### src/rtl/mem_arb.sv
// mem_arb: shares one memory port between instruction fetch and the LSU.
// Data requests normally win. A starvation counter forces a fetch grant after
// STARVE_MAX data grants made while fetch was waiting. A fetch flush discards
// the result of an in-flight fetch but still lets that access complete.
module mem_arb #(
    parameter int LATENCY    = 2,
    parameter int STARVE_MAX = 3
) (
    input  logic        clk,
    input  logic        rst,
    input  logic        if_req,
    input  logic [15:0] if_addr,
    input  logic        if_flush,
    input  logic        ls_req,
    input  logic        ls_we,
    input  logic [15:0] ls_addr,
    input  logic [31:0] ls_wdata,
    output logic        mem_en,
    output logic        mem_we,
    output logic [15:0] mem_addr,
    output logic [31:0] mem_wdata,
    input  logic [31:0] mem_rdata,
    output logic        if_ack,
    output logic        ls_ack,
    output logic [31:0] rd_data,
    output logic        busy
);
    localparam int CW = (LATENCY > 1) ? $clog2(LATENCY) : 1;
    localparam int SW = $clog2(STARVE_MAX + 1);

    typedef enum logic {IDLE, ACCESS} state_t;

    state_t        state;
    logic          owner_if;    // 1 = current access belongs to fetch
    logic          drop;        // fetch result flushed while in flight
    logic [CW-1:0] cnt;
    logic [SW-1:0] starve_cnt;

    logic if_elig, ls_elig, starved, grant_if, grant_ls;

    // Arbitration: a requester is masked in its own ack cycle so a held
    // request is not re-granted before the requester has seen the ack.
    always_comb begin
        if_elig  = if_req & ~if_ack & ~if_flush;
        ls_elig  = ls_req & ~ls_ack;
        starved  = (starve_cnt == SW'(STARVE_MAX));
        grant_if = if_elig & (~ls_elig | starved);
        grant_ls = ls_elig & ~grant_if;
    end

    // Single-process FSM; all outputs registered alongside the state.
    always_ff @(posedge clk) begin
        if (rst) begin
            state      <= IDLE;
            owner_if   <= 1'b0;
            drop       <= 1'b0;
            cnt        <= '0;
            starve_cnt <= '0;
            mem_en     <= 1'b0;
            mem_we     <= 1'b0;
            mem_addr   <= '0;
            mem_wdata  <= '0;
            if_ack     <= 1'b0;
            ls_ack     <= 1'b0;
            rd_data    <= '0;
            busy       <= 1'b0;
        end else begin
            if_ack <= 1'b0;
            ls_ack <= 1'b0;
            case (state)
                IDLE: begin
                    drop <= 1'b0;
                    if (grant_if) begin
                        owner_if   <= 1'b1;
                        mem_addr   <= if_addr;
                        mem_we     <= 1'b0;
                        mem_wdata  <= '0;
                        mem_en     <= 1'b1;
                        busy       <= 1'b1;
                        cnt        <= CW'(LATENCY - 1);
                        starve_cnt <= '0;
                        state      <= ACCESS;
                    end else if (grant_ls) begin
                        owner_if  <= 1'b0;
                        mem_addr  <= ls_addr;
                        mem_we    <= ls_we;
                        mem_wdata <= ls_wdata;
                        mem_en    <= 1'b1;
                        busy      <= 1'b1;
                        cnt       <= CW'(LATENCY - 1);
                        state     <= ACCESS;
                        if (if_req) begin
                            if (!starved)
                                starve_cnt <= starve_cnt + 1'b1;
                        end else begin
                            starve_cnt <= '0;
                        end
                    end else if (!if_req) begin
                        starve_cnt <= '0;
                    end
                end
                ACCESS: begin
                    if (cnt == '0) begin
                        rd_data <= mem_rdata;
                        if (owner_if)
                            if_ack <= ~(drop | if_flush);
                        else
                            ls_ack <= 1'b1;
                        mem_en <= 1'b0;
                        mem_we <= 1'b0;
                        busy   <= 1'b0;
                        drop   <= 1'b0;
                        state  <= IDLE;
                    end else begin
                        cnt <= cnt - 1'b1;
                        if (owner_if && if_flush)
                            drop <= 1'b1;
                    end
                end
                default: state <= IDLE;
            endcase
        end
    end
endmodule

### config.mk
export PLATFORM = ihp-sg13g2
export DESIGN_NAME = mem_arb
export DESIGN_NICKNAME = d
export VERILOG_FILES = /design/src/rtl/mem_arb.sv
export SDC_FILE = /design/constraint.sdc
export NUM_CORES = 1
export LEC_CHECK = 0
export ABC_AREA = 1
export ABC_CLOCK_PERIOD_IN_PS = 1400
export BUFFER_PORTS_ARGS = -buffer_cell sg13g2_buf_1
export CORE_MARGIN = 17
export CORE_UTILIZATION = 49
export CTS_CLUSTER_SIZE = 5
export DETAILED_ROUTE_END_ITERATION = 12
export MAX_ROUTING_LAYER = Metal4
export PLACE_DENSITY_LB_ADDON = 0.08
export SLEW_MARGIN = 20
export SYNTH_ARGS = -nofsm -noshare
export SYNTH_HDL_FRONTEND = slang
export SYNTH_SLANG_ARGS = --single-unit
### constraint.sdc
create_clock -name clk -period 1.4 [get_ports clk]
set_clock_uncertainty 0.15 [all_clocks]
set_input_delay 0.28 -clock clk [delete_from_list [all_inputs] [get_ports clk]]
set_output_delay 0.28 -clock clk [all_outputs]
set_load 0.02 [all_outputs]
== After elaboration in Yosys (flattened, before gate mapping) ==
Index checks and enable logic that the tools add are counted.

* Flip-flop bits (word level): 90
* Bits of input ports: 102
* Output and inout port bits: 85
* Word-level logic and storage cells: 72

* Add/sub/neg operators: 2
* Equality and inequality tests: 6
* Mux-type cells: 28
* Bitwise operators: 16
* Reductions and logical operators: 8

{| class="wikitable"
|+ Operator list
! kind !! count
|-
| $mux 32 || 2
|-
| $mux 16 || 2
|-
| $mux 1 || 14
|-
| $mux 2 || 5
|-
| $pmux 1 s2 || 5
|-
| $not 1->1 || 9
|-
| $ne 3x2->1 const B || 2
|-
| $reduce_and 2->1 || 3
|-
| $and 1x1->1 || 5
|-
| $reduce_or 4->1 || 1
|-
| $ne 3x1->1 const B || 1
|-
| $ne 3x3->1 const B || 1
|-
| $reduce_and 3->1 || 1
|-
| $reduce_or 3->1 || 1
|-
| $add 2x1->2 const B || 1
|-
| $eq 2x2->1 const B || 1
|-
| $ne 2x2->1 const B || 1
|-
| $or 1x1->1 || 2
|-
| $reduce_bool 2->1 || 1
|-
| $logic_and 1x1->1 || 1
|-
| $sub 1x1->1 const B || 1
|}

== Logic depth before layout (Yosys ltp) ==
Gate-level depths: netlist of the first run.

* Depth in word-level cells: 10
* Gate-level depth with buffers: 10
* Mapped depth without buffers: 8

== Least setup slack after synthesis of the first run ==
OpenSTA, ideal clock, no wires.

* Path kind: input -> register
* From: input port ls_req
* To: register mem_wdata[10]
* Library setup time: 0.126 ns
* Arrival time: 0.894 ns
* Required time: 1.124 ns
* Slack: 0.230 ns
* Stages on the path: 8
* Buffers on the path: 2
* Cells stage by stage: inv_1 -> nor2_2 -> nand2_2 -> nand2_1 -> buf_4 -> buf_2 -> nand3_1 -> a21oi_1

* Word-level cells in the longest chain between the ends: 8
* Elaborated cells on any way between the ends: 9
* Classes of those cells: mux: 1; bitwise: 6; reduce/logical: 2

{| class="wikitable"
|+ Ends and longest elaborated chain
! element !! line !! source
|-
| start: declaration || 14 || <nowiki>input logic ls_req,</nowiki>
|-
| $and 1x1->1 (*) || 45 || <nowiki>ls_elig = ls_req & ~ls_ack;</nowiki>
|-
| $not 1->1 || 47 || <nowiki>grant_if = if_elig & (~ls_elig | starved);</nowiki>
|-
| $or 1x1->1 || 47 ||
|-
| $and 1x1->1 || 47 ||
|-
| $not 1->1 || 48 || <nowiki>grant_ls = ls_elig & ~grant_if;</nowiki>
|-
| $and 1x1->1 || 48 ||
|-
| $reduce_bool 2->1 (no line) || n/a ||
|-
| $reduce_and 2->1 (no line) || n/a ||
|-
| end signal: assignment || 87 || <nowiki>mem_wdata <= ls_wdata;</nowiki>
|-
| end: declaration || 21 || <nowiki>output logic [31:0] mem_wdata,</nowiki>
|}

Mark *: on every way between the ends. The rest lies on a longest branch, timed or not.
A chain may end at the register's enable or synchronous reset.

== Worst setup path in the final report of the first run ==
* From: register if_ack
* To: register mem_wdata[18]

* Word-level cells in the longest chain between the ends: 8
* Elaborated cells on any way between the ends: 9
* Classes of those cells: mux: 1; bitwise: 6; reduce/logical: 2

{| class="wikitable"
|+ Ends and longest elaborated chain
! element !! line !! source
|-
| start: declaration || 23 || <nowiki>output logic if_ack,</nowiki>
|-
| start signal: assignment || 106 || <nowiki>if_ack <= ~(drop | if_flush);</nowiki>
|-
| $not 1->1 (*) || 44 || <nowiki>if_elig = if_req & ~if_ack & ~if_flush;</nowiki>
|-
| $and 1x1->1 (*) (2 in series) || 44 ||
|-
| $and 1x1->1 (*) || 47 ||
|-
| $not 1->1 || 48 ||
|-
| $and 1x1->1 || 48 ||
|-
| $reduce_bool 2->1 (no line) || n/a ||
|-
| $reduce_and 2->1 (no line) || n/a ||
|}

Marked as above.

==> results by stage, run 1 <==
Clock tree:
- The clock sink total is 90.
- Counting along the longest clock path gives a buffer depth of 2.
- After clock tree synthesis, the clock-pin slew on the worst setup and hold paths is 40 ps.
- In this run, post-CTS repair resized a total of 0 instances.
- Clock tree synthesis inserted a total of 17 buffers.
- The number of setup buffers added after CTS is 0.
- TritonCTS built the clock tree.
- CTS built an H-tree with a depth of 4.
- At the later pin of the worst-skew pair, clock insertion delay measures 330 ps.
- For this design, the CTS-stage hold fixing added 63 buffers.
- CTS placed an instance of buf_4 at the clock tree root.

Detailed routing:
- In this run the remaining antenna-violating nets after routing total 0.
- Dividing the detail-routed via count by the number of cells gives 4.829.
- The wire length after detailed routing is 18980 um.
- The DRC violation count after routing is 0.
- The detailed-routing iteration count for the pre-antenna-repair pass is 4.
- The first routing iteration left 161 violations.
- The overall via count from detail_route is 4187.
- Dividing the detail-routed wire length by the instance count gives 21.89 um.

Yosys:
- Synthesis produced a netlist whose cell count is 475.
- The cell area after technology mapping is 7468 um2.
- The share of the Yosys chip area taken by registers is 59.04%.
- The number of register bits inferred by synthesis is 90.
- The synthesis warning total is 1.
- After synthesis, the mean cell area works out to 15.72 um2.
- The synthesized netlist contains 20 unique library cells.

Power:
- The largest vdd supply drop is 29.61 mV.
- Dividing total power by cell area gives a power density of 551.4 nW/um2.
- The static leakage power is 299.3 nW.

Timing:
- After layout, the worst path uses 90.30% of the clock period.
- The time the worst path needs with I/O delays and setup is 1264 ps.
- Setup repair after global routing left no endpoint under its margin.
- The top achievable clock speed is 791.0 MHz.
- The count of endpoints failing hold in the final timing report is 0.
- The worst slew margin relative to its limit is 92.43%.
- For the pin with the worst max-slew slack, the measured transition is 189.8 ps.
- The worst hold-check slack is 20.89 ps.
- The max-fanout violation count is 1.
- The max-slew violation count came to 0.
- The final setup violation count is 0.

Floorplan:
- The area of the die is 24790 um2.
- The initial core utilization is 50.24%.
- The number of tap instances is 0.
- The width of the die is 157.5 um.
- The vertical die dimension is 157.5 um.
- The number of rows in the core area is 32.
- In this run the standard cell core region covers 14860 um2.
- The top-level port count is 187.

Layout:
- The final layout contains 965 nets.
- From synthesis to final layout, the design area changed by 50.02%.
- The commonest non-fill, non-tap cell in the layout is buf_1.
- The final cell area excluding filler cells is 11200 um2.
- The top cell types in the final layout, fill and taps aside, are 233 x buf_1, 99 x nand2_1, 90 x dfrbpq_1, 90 x tiehi, 73 x inv_1.
- Cells fill 75.38% of the core in the end.
- Of the cells placed in the final design, the portion with a size suffix greater than 1 is 4.152%.
- The number of antenna diodes in the final layout is 0.

Global routing:
- The largest net degree at the start of global routing is 17.
- The global routing Metal2 resource utilization is 28.65%.
- Global routing used 14.68% of the available Metal3 tracks.
- The total global routing track utilization is 14.69%.
- The overall overflow remaining after global route is 0.
- The number of antenna violations at the first check in global routing is 0.
- The via count of the first global-routing pass came to 4500.
- The wire length of the first global-routing pass is 29890 um.
- The peak-usage layer in the global routing report is Metal2.
- For this run, global-route usage on Metal4 was measured as 0.7384%.

Outcome:
- The checks that failed: fanout limit.
- The run finished, with violations left.

Setup path:
- The critical path class is reg -> reg.
- The arrival time at the worst endpoint is 1320 ps.
- The type of element launching the critical path is a flip-flop.
- In this run the worst path has a maximum fanout of 8.
- The launch point of the critical path is if_ack$_SDFF_PP0_.
- The worst path required time is 1460 ps.
- The worst setup slack for register-to-register paths is 140 ps.
- The worst register-to-register path begins at if_ack$_SDFF_PP0_.
- The kind of end point of the critical path is a flip-flop.

Worst hold path:
- The type of the tightest min-delay check is in -> reg.
- The hold path startpoint is ls_wdata[29].

Placed design:
- Detailed placement finished with a half-perimeter wire length of 14040 um.
- Routability-driven placement finished with a final weighted congestion of 0.6859.
- The instance area at placement is 9734 um2.
- Port buffering added 186 buffers.

Flow run:
- The number of maximum-capacitance violations is 0.
==> cells in the mapped netlist <==
| cell | instances | area (um2) |
|---|---|---|
| inv_1 | 67 | 364.7 |
| nand2_2 | 1 | 10.89 |
| o21ai_1 | 33 | 299.4 |
| nor2b_1 | 1 | 9.072 |
| nor3_1 | 15 | 136.1 |
| a21oi_1 | 53 | 480.8 |
| buf_4 | 1 | 14.52 |
| buf_8 | 3 | 70.76 |
| nor2_2 | 1 | 10.89 |
| tiehi | 1 | 7.258 |
| a21oi_2 | 1 | 14.52 |
| nor3_2 | 1 | 16.33 |
| nor2_1 | 26 | 188.7 |
| dfrbpq_1 | 90 | 4409 |
| nand3b_1 | 1 | 12.70 |
| nor4_1 | 1 | 10.89 |
| buf_1 | 18 | 130.6 |
| nand3_1 | 52 | 471.7 |
| nand2_1 | 99 | 718.5 |
| buf_2 | 10 | 90.72 |
==> where the power goes <==
part | total [mW] | internal (mW) | switching, mW
registers | 3.81 | 3.74 | 0.0698
logic | 0.856 | 0.362 | 0.494
clock network | 1.52 | 0.874 | 0.641
==> sequential cells by signal (all words and copies together) (netlist names), 2 cells and up <==
register    cells
mem_addr       16
mem_wdata      32
rd_data        32
starve_cnt      2
==> metal layers <==
metal | wire [um] | vias to the layer above
Metal1 | - | 2274
Metal2 | 10800 | 1805
Metal3 | 7284 | 108
Metal4 | 898 | 0
Metal5 | 0 | -
==> kinds of logic after synthesis <==
| family | synth area share (%) |
|---|---|
| other | 0.09718 |
| DFF | 59.04 |
| buffers and inverters | 8.989 |
| and+or+nand+nor | 21.23 |
| AOI/OAI and AO/OA | 10.64 |
==> worst paths after layout <==
path | end | cells after the start
max | mem_wdata[18]$_SDFFE_PP0P_ | 7
min | mem_wdata[29]$_SDFFE_PP0P_ | 3
max reg2reg | mem_wdata[18]$_SDFFE_PP0P_ | 7
min reg2reg | if_ack$_SDFF_PP0_ | 1
==> through the flow <==
step / worst slack [ps] / total power, mW / setup TNS, ps / cells
2_1_floorplan: 230.3 / 4.251 / 0 / 564
6_report: 135.8 / 6.178 / 0 / 867
3_5_place_dp: -22.66 / 4.578 / -108.6 / 780
5_1_grt: 19.33 / 6.422 / 0 / 867
3_3_place_gp: 40.83 / 4.558 / 0 / 780
4_1_cts: 140.7 / 6.200 / 0 / 866
==> layout make-up <==
type                       instances  area (um2)
sequential                        90        4409
fill                             670        3660
timing repair buffer             312        2972
multi-input combinational        285        2380
tie                               90       653.2
clock buffer                      17       391.9
inverter                          67       364.7
clock inverter                     6       32.66
==> worst max-delay path, stage by stage (launching register included) <==
cell,delay (ps)
dfrbpq_1,200
nand3b_1,190
nand2_1,80
nand2_1,100
buf_4,110
buf_1,140
a21oi_1,110
nor3_1,50
No activity file was read; power rests on OpenSTA's default activity.
==> run 2: changes to the inputs <==
- CORE_ASPECT_RATIO: default -> 1.5
==> results by stage, run 2 (synthesized netlist as in run 1, its figures left out) <==
Layout:
- Across the whole layout, storage elements account for 4409 um2.
- Relative to the synthesized area, the layout overhead comes to 45.43%.
- The commonest non-fill, non-tap cell in the layout is buf_1.
- Cells with a size suffix above 1 make up 5.379% of the layout.
- In the final layout, the multi-input gates occupy 2384 um2.
- For this run, the post-layout net count is 916.
- The number of diodes is 0.
- The filler cell count in the final layout is 712.
- The largest registers in the layout are mem_wdata x32, rd_data x32, mem_addr x16.
- The final cell area excluding filler cells is 10860 um2.
- Leaving out fill and tap cells, the most frequent cells in the layout are 221 x buf_1, 99 x nand2_1, 90 x dfrbpq_1, 90 x tiehi, 73 x inv_1.

Detailed routing:
- The detailed router finished its first iteration with 209 violations.
- The Metal3 layer wire length in the routed design is 6742 um.
- The final route contains 4052 vias.
- The DRC violation count after routing is 0.
- After detailed routing, the average wire length per cell comes to 21.71 um.
- The detailed-routing iteration count for the pre-antenna-repair pass is 4.
- For this block, the routed nets add up to 17760 um of wire.
- The count of antenna-violating nets left after detailed routing is 0.
- After detailed routing, the number of vias per cell comes to 4.954.
- Summed over all nets, wire length on Metal4 after detailed routing comes to 776 um.
- After detailed routing, the wire length on Metal2 is 10240 um.

Worst hold path:
- The hold path startpoint is mem_rdata[24].
- The cell count of the worst hold path is 3.
- The terminating pin of the worst hold path is rd_data[24]$_SDFFE_PP0P_.
- In this run the worst hold path is classified as in -> reg.

Clock tree:
- CTS placed an instance of buf_8 at the clock tree root.
- The clock sink total is 90.
- Clock-pin slew was measured on the worst setup and hold paths at 30 ps.
- The number of buffers between clock root and the deepest sink is 2.
- The TritonCTS buffer count is 17.
- The TritonCTS clock tree is built.
- Clock latency on the worst-skew pair, taken at its later pin, is 300 ps.
- The H-tree level count is 4.

Power:
- The power density over the cells is 653.5 nW/um2.
- The worst-case IR drop observed on VDD is 7.160 mV.
- Summed over all cells, the static leakage comes to 309.8 nW.

Timing:
- The final setup violation count is 0.
- The count of endpoints failing hold in the final timing report is 0.
- The time the worst path needs with I/O delays and setup is 1244 ps.
- The max-fanout violation count is 1.
- The max-slew violation count was 0.
- The worst-margin pin slew is 232.7 ps.
- Summed over all failing endpoints, the final setup total negative slack is 0 ps.
- Headroom to the max-slew limit came out at 90.72%.
- Timing would allow up to 803.7 MHz.
- The final critical-path share of the clock period is 88.88%.
- Setup repair after global routing left no endpoint under its margin.

Setup path:
- The highest net fanout along the worst path is 8.
- The worst register-to-register path begins at state$_SDFF_PP0_.
- The slowest stage of the critical path is the dfrbpq_1 cell.
- Traced cell by cell, the critical path runs through inv_1, nor2_2, nand2_1, buf_4, buf_1, o21ai_1.
- The worst setup slack for register-to-register paths is 160 ps.
- For the worst setup path, the data required time is 1400 ps.
- Counting buffers and inverters, the worst setup path is 6 cells deep.
- The type of element launching the critical path is a flip-flop.
- The critical path contains buffers and inverters numbering 3 combined.
- In this design, the largest share of critical-path delay is due to buffers and inverters.
- The kind of end point of the critical path is a flip-flop.
- The largest incremental delay on the critical path is 250 ps.
- The depth of the worst register-to-register path is 6.
- For the worst setup path, the data arrival time is 1250 ps.
- The worst setup path is of the reg -> reg kind.
- The capturing point of the worst reg2reg path is rd_data[1]$_SDFFE_PP0P_.

Global routing:
- The first global-routing pass estimated 27350 um of wire.
- The total global routing track utilization is 13.56%.
- The number of antenna violations at the first check in global routing came to 0.
- The via count of the first global-routing pass came to 4194.
- Entering global routing, the biggest net connects 17 pins.
- The total overflow left after global routing is 0.

Floorplan:
- The area of the die is 24970 um2.
- The number of tap instances is 0.
- The number of rows in the core area is 39.
- The die is 134.8 um wide.
- The floorplan step set the die height to 185.2 um.
- In this run the count of I/O pins placed on the die edge is 187.
- The initial utilization of the core area, before any placement, comes to 50.50%.
- The area of the core is 14790 um2.

Outcome:
- The run finished, with violations left.
- The final reports fail on fanout limit.

Placed design:
- The congestion estimate from routability-driven global placement came to 0.6860.
- The count of buffers inserted at the top-level ports is 186.
- The instance area at placement is 9749 um2.
- The post-detailed-placement half-perimeter wirelength is 14350 um.

Flow run:
- Max-cap violations in this run came to 0.
-- run 2: power breakdown --
group	internal [mW]	switching, mW
Clock	1.72	0.775
Sequential	3.74	0.0728
Combinational	0.310	0.477
-- run 2: worst reg2reg max path, stage by stage, from the launching register on --
cell and delay (ps):
dfrbpq_1 250, inv_1 110, nor2_2 90, nand2_1 90, buf_4 120, buf_1 150, o21ai_1 130
-- run 2: timing repair --
| action | 4_1_cts | 5_1_grt |
|---|---|---|
| endpoints found under the hold margin | 20 | 0 |
| setup buffers | 0 | 0 |
| gates resized for setup | 0 | 1 |
| endpoints found under the setup margin | 0 | 10 |
| hold buffers | 20 | 0 |
-- run 2: layout make-up --
type	count	share of cell area [%]
clock inverters	6	0.3007
clock buffers	17	6.899
flip-flops and latches	90	40.59
repair buffers	263	20.88
multi-input cells	285	21.95
tie cells	90	6.014
inverters	67	3.358
-- run 2: how the worst max path moves through the flow --
stage	from	to
6_report	state$_SDFF_PP0_	rd_data[1]$_SDFFE_PP0P_
5_1_grt	state$_SDFF_PP0_	rd_data[1]$_SDFFE_PP0P_
4_1_cts	state$_SDFF_PP0_	rd_data[1]$_SDFFE_PP0P_
3_5_place_dp	if_flush	mem_wdata[3]$_SDFFE_PP0P_
3_3_place_gp	if_req	mem_addr[12]$_SDFFE_PP0P_
2_1_floorplan	ls_req	mem_wdata[10]$_SDFFE_PP0P_
-- run 2: layer usage --
layer / GRT usage [%] / vias up / part of all wire (%)
Metal1: - / 2183 / -
Metal2: 26.50 / 1748 / 58
Metal3: 13.42 / 121 / 38
Metal4: 0.7957 / 0 / 4.4
Metal5: - / - / 0
-- run 2: stage by stage --
stage | utilization, % | worst slack [ps] | std cells | hold slack (ps) | power, mW
floorplan | - | 230.3 | 564 | 87.03 | 4.251
global placement | 65.92 | 50.09 | 775 | 94.68 | 4.570
detailed placement | 65.92 | 17.56 | 775 | 101.2 | 4.592
CTS | 73.41 | 112.9 | 818 | 0.4472 | 7.135
global route | 73.44 | 21.91 | 818 | 3.725 | 7.330
finish | 73.44 | 155.7 | 818 | 2.803 | 7.098
==> run 3: changes to the inputs <==
- ABC_CLOCK_PERIOD_IN_PS: 1400 -> 1500
- CORE_UTILIZATION: 49 -> 50
- clock period: 1.4 -> 1.5 ns (I/O delays scaled with it)
==> results by stage, run 3 (synthesized netlist as in run 1, its figures left out) <==
Placed design:
- Summed over all nets, the half-perimeter wirelength after detailed placement is 13710 um.
- Routability-driven placement finished with a final weighted congestion of 0.6826.
- The instance area at placement is 9618 um2.
- At the placement stage, the worst setup path has a slack of -10.79 ps.
- Input and output buffers added on the ports amount to 186.

Setup path:
- For the worst setup path, the data arrival time is 1340 ps.
- The worst path required time is 1510 ps.
- In this run the critical register-to-register path is launched from if_ack$_SDFF_PP0_.
- The highest net fanout along the worst path is 8.
- For flop-to-flop paths, the worst setup slack is 170 ps.
- The kind of end point of the critical path is a flip-flop.
- The critical path is of the reg -> reg type.
- For the worst flop-to-flop path, the logic depth is 6.
- The type of element launching the critical path is a flip-flop.
- The endpoint identified for the worst register-to-register timing path is mem_wdata[6]$_SDFFE_PP0P_.
- The most critical setup path has its startpoint at if_ack$_SDFF_PP0_.
- The critical path capture point is mem_wdata[6]$_SDFFE_PP0P_.

Floorplan:
- The area of the core is 14650 um2.
- Across the placement rows, the number of tap cells is 0.
- The die is 133.8 um wide.
- The floorplan has 39 rows.
- For this design the top-level I/O count stands at 187.
- In this run the vertical extent of the chip is 183.7 um.
- The initial core utilization is 50.98%.
- The die covers 24570 um2.

Layout:
- The utilization after layout is 71.00%.
- The share of post-route cells with drive strength above 1 is 3.875%.
- Leaving out fill and tap cells, the most frequent cells in the layout are 235 x buf_1, 99 x nand2_1, 90 x dfrbpq_1, 90 x tiehi, 73 x inv_1.
- After routing the design area is 10400 um2.
- The number of diodes is 0.
- The largest registers in the layout are mem_wdata x32, rd_data x32, mem_addr x16.
- After the last flow step, the layout net total stands at 898.
- The area growth from synthesis to layout is 39.26%.
- The commonest non-fill, non-tap cell in the layout is buf_1.
- The filler cell count in the final layout is 745.

Global routing:
- The via count of the first global-routing pass is 3973.
- The number of antenna violations at the first check in global routing came to 0.
- Global routing used 12.80% of the available tracks across all layers.
- The overall overflow remaining after global route is 0.
- The wire length of the first global-routing pass is 25420 um.
- The largest net degree at the start of global routing is 17.

Outcome:
- The final reports fail on fanout limit.
- The flow ran to the end, but the final reports show violations.

Timing:
- The max-slew violation count came to 0.
- Measured against its own limit, the worst slew margin works out to 91.25%.
- The count of endpoints failing hold in the final timing report came to 0.
- Setup repair after global routing left no endpoint under its margin.
- The post-route worst setup slack is 172.0 ps.
- The final critical-path share of the clock period is 88.53%.
- The worst hold-check slack is 25.72 ps.
- The top achievable clock speed is 753.0 MHz.
- The max-fanout violation count is 1.
- The worst-margin pin slew is 219.4 ps.
- The time the worst path needs with I/O delays and setup is 1328 ps.
- Setup violations remaining at the end of the flow were counted as 0.

Power:
- Dividing total power by cell area gives a power density of 627.5 nW/um2.
- The analysis attributes to cell leakage a power of 316.2 nW.
- The largest vdd supply drop is 11.73 mV.

Detailed routing:
- After detailed routing, the average wire length per cell comes to 20.39 um.
- The overall via count from detail_route is 3827.
- The first routing iteration left 198 violations.
- Summed over all layers, the routed wires come to 16310 um.
- After detailed routing, no signal wire sits above Metal4.
- The count of antenna-violating nets left after detailed routing is 0.
- The average via count per standard cell is 4.784.
- The Metal4 wire length is 785 um.
- In the routed design, unresolved DRC markers number 0.
- After detailed routing, the Metal3 layer carries 6566 um of wire.
- The detailed-routing wirelength on Metal2 is 8959 um.
- The detailed-routing iteration count for the pre-antenna-repair pass is 4.

Clock tree:
- Clock-pin slew was measured on the worst setup and hold paths at 30 ps.
- The TritonCTS clock tree is built.
- No sink is reached through more buffers than the 2 on the longest clock path.
- Counting the buffers created by CTS gives 17.
- The H-tree level count is 4.
- The hold-fix buffer count after cts is 0.
- The number of resized instances in the post-cts repair step is 0.
- The buffer cell driving the clock tree root is buf_8.
- The later pin in the worst-skew pair is clocked with a latency of 290 ps.
- The clock sink total is 90.
- The post-CTS repair timing setup buffer count is 0.

Flow run:
- Across the run, the number of max-cap violations was 0.

Worst hold path:
- The type of the tightest min-delay check is in -> reg.
[run 3: final cells by class]
type                            count  area, um2  area share, %
Sequential cell                    90       4409          42.39
Multi-Input combinational cell    285       2380          22.89
Timing Repair Buffer              245       1811          17.41
Clock buffer                       17      749.3          7.205
Tie cell                           90      653.2          6.281
Inverter                           67      364.7          3.507
Clock inverter                      6      32.66         0.3140
[run 3: how the worst min path moves through the flow]
stage          slack (ps)                        to         startpoint  depth (start not counted)
3_5_place_dp          110         if_ack$_SDFF_PP0_  drop$_SDFFE_PP0P_                          1
6_report               30   rd_data[6]$_SDFFE_PP0P_       mem_rdata[6]                          3
4_1_cts                10  rd_data[14]$_SDFFE_PP0P_      mem_rdata[14]                          3
3_3_place_gp          100         if_ack$_SDFF_PP0_  drop$_SDFFE_PP0P_                          1
2_1_floorplan          90         if_ack$_SDFF_PP0_  drop$_SDFFE_PP0P_                          1
5_1_grt                10   rd_data[3]$_SDFFE_PP0P_       mem_rdata[3]                          3
[run 3: critical path, stage by stage (launching register included)]
cell and delay (ps):
dfrbpq_1 220, nand3b_1 200, a21oi_2 120, buf_2 130, buf_1 160, nand3_1 120
a21oi_1 90
[run 3: per-stage QoR]
| stage | power [mW] | TNS [ps] | std cells |
|---|---|---|---|
| after detailed placement | 4.245 | -25.20 | 777 |
| after global placement | 4.227 | 0 | 777 |
| after global routing | 6.753 | 0 | 800 |
| after CTS | 6.575 | 0 | 800 |
| after floorplan | 3.968 | 0 | 564 |
| final | 6.526 | 0 | 800 |
[run 3: layer usage]
| layer | up-vias | GRT usage, % |
|---|---|---|
| Metal1 | 2147 | - |
| Metal2 | 1585 | 24.96 |
| Metal3 | 95 | 13.04 |
| Metal4 | 0 | 0.3386 |
| Metal5 | - | - |
[run 3: report_power, final]
group          switching [mW]  internal (mW)  total (mW)
Clock                   0.708           1.61        2.31
Combinational           0.426          0.228       0.654
Sequential             0.0659           3.49        3.56
Total                    1.20           5.33        6.53
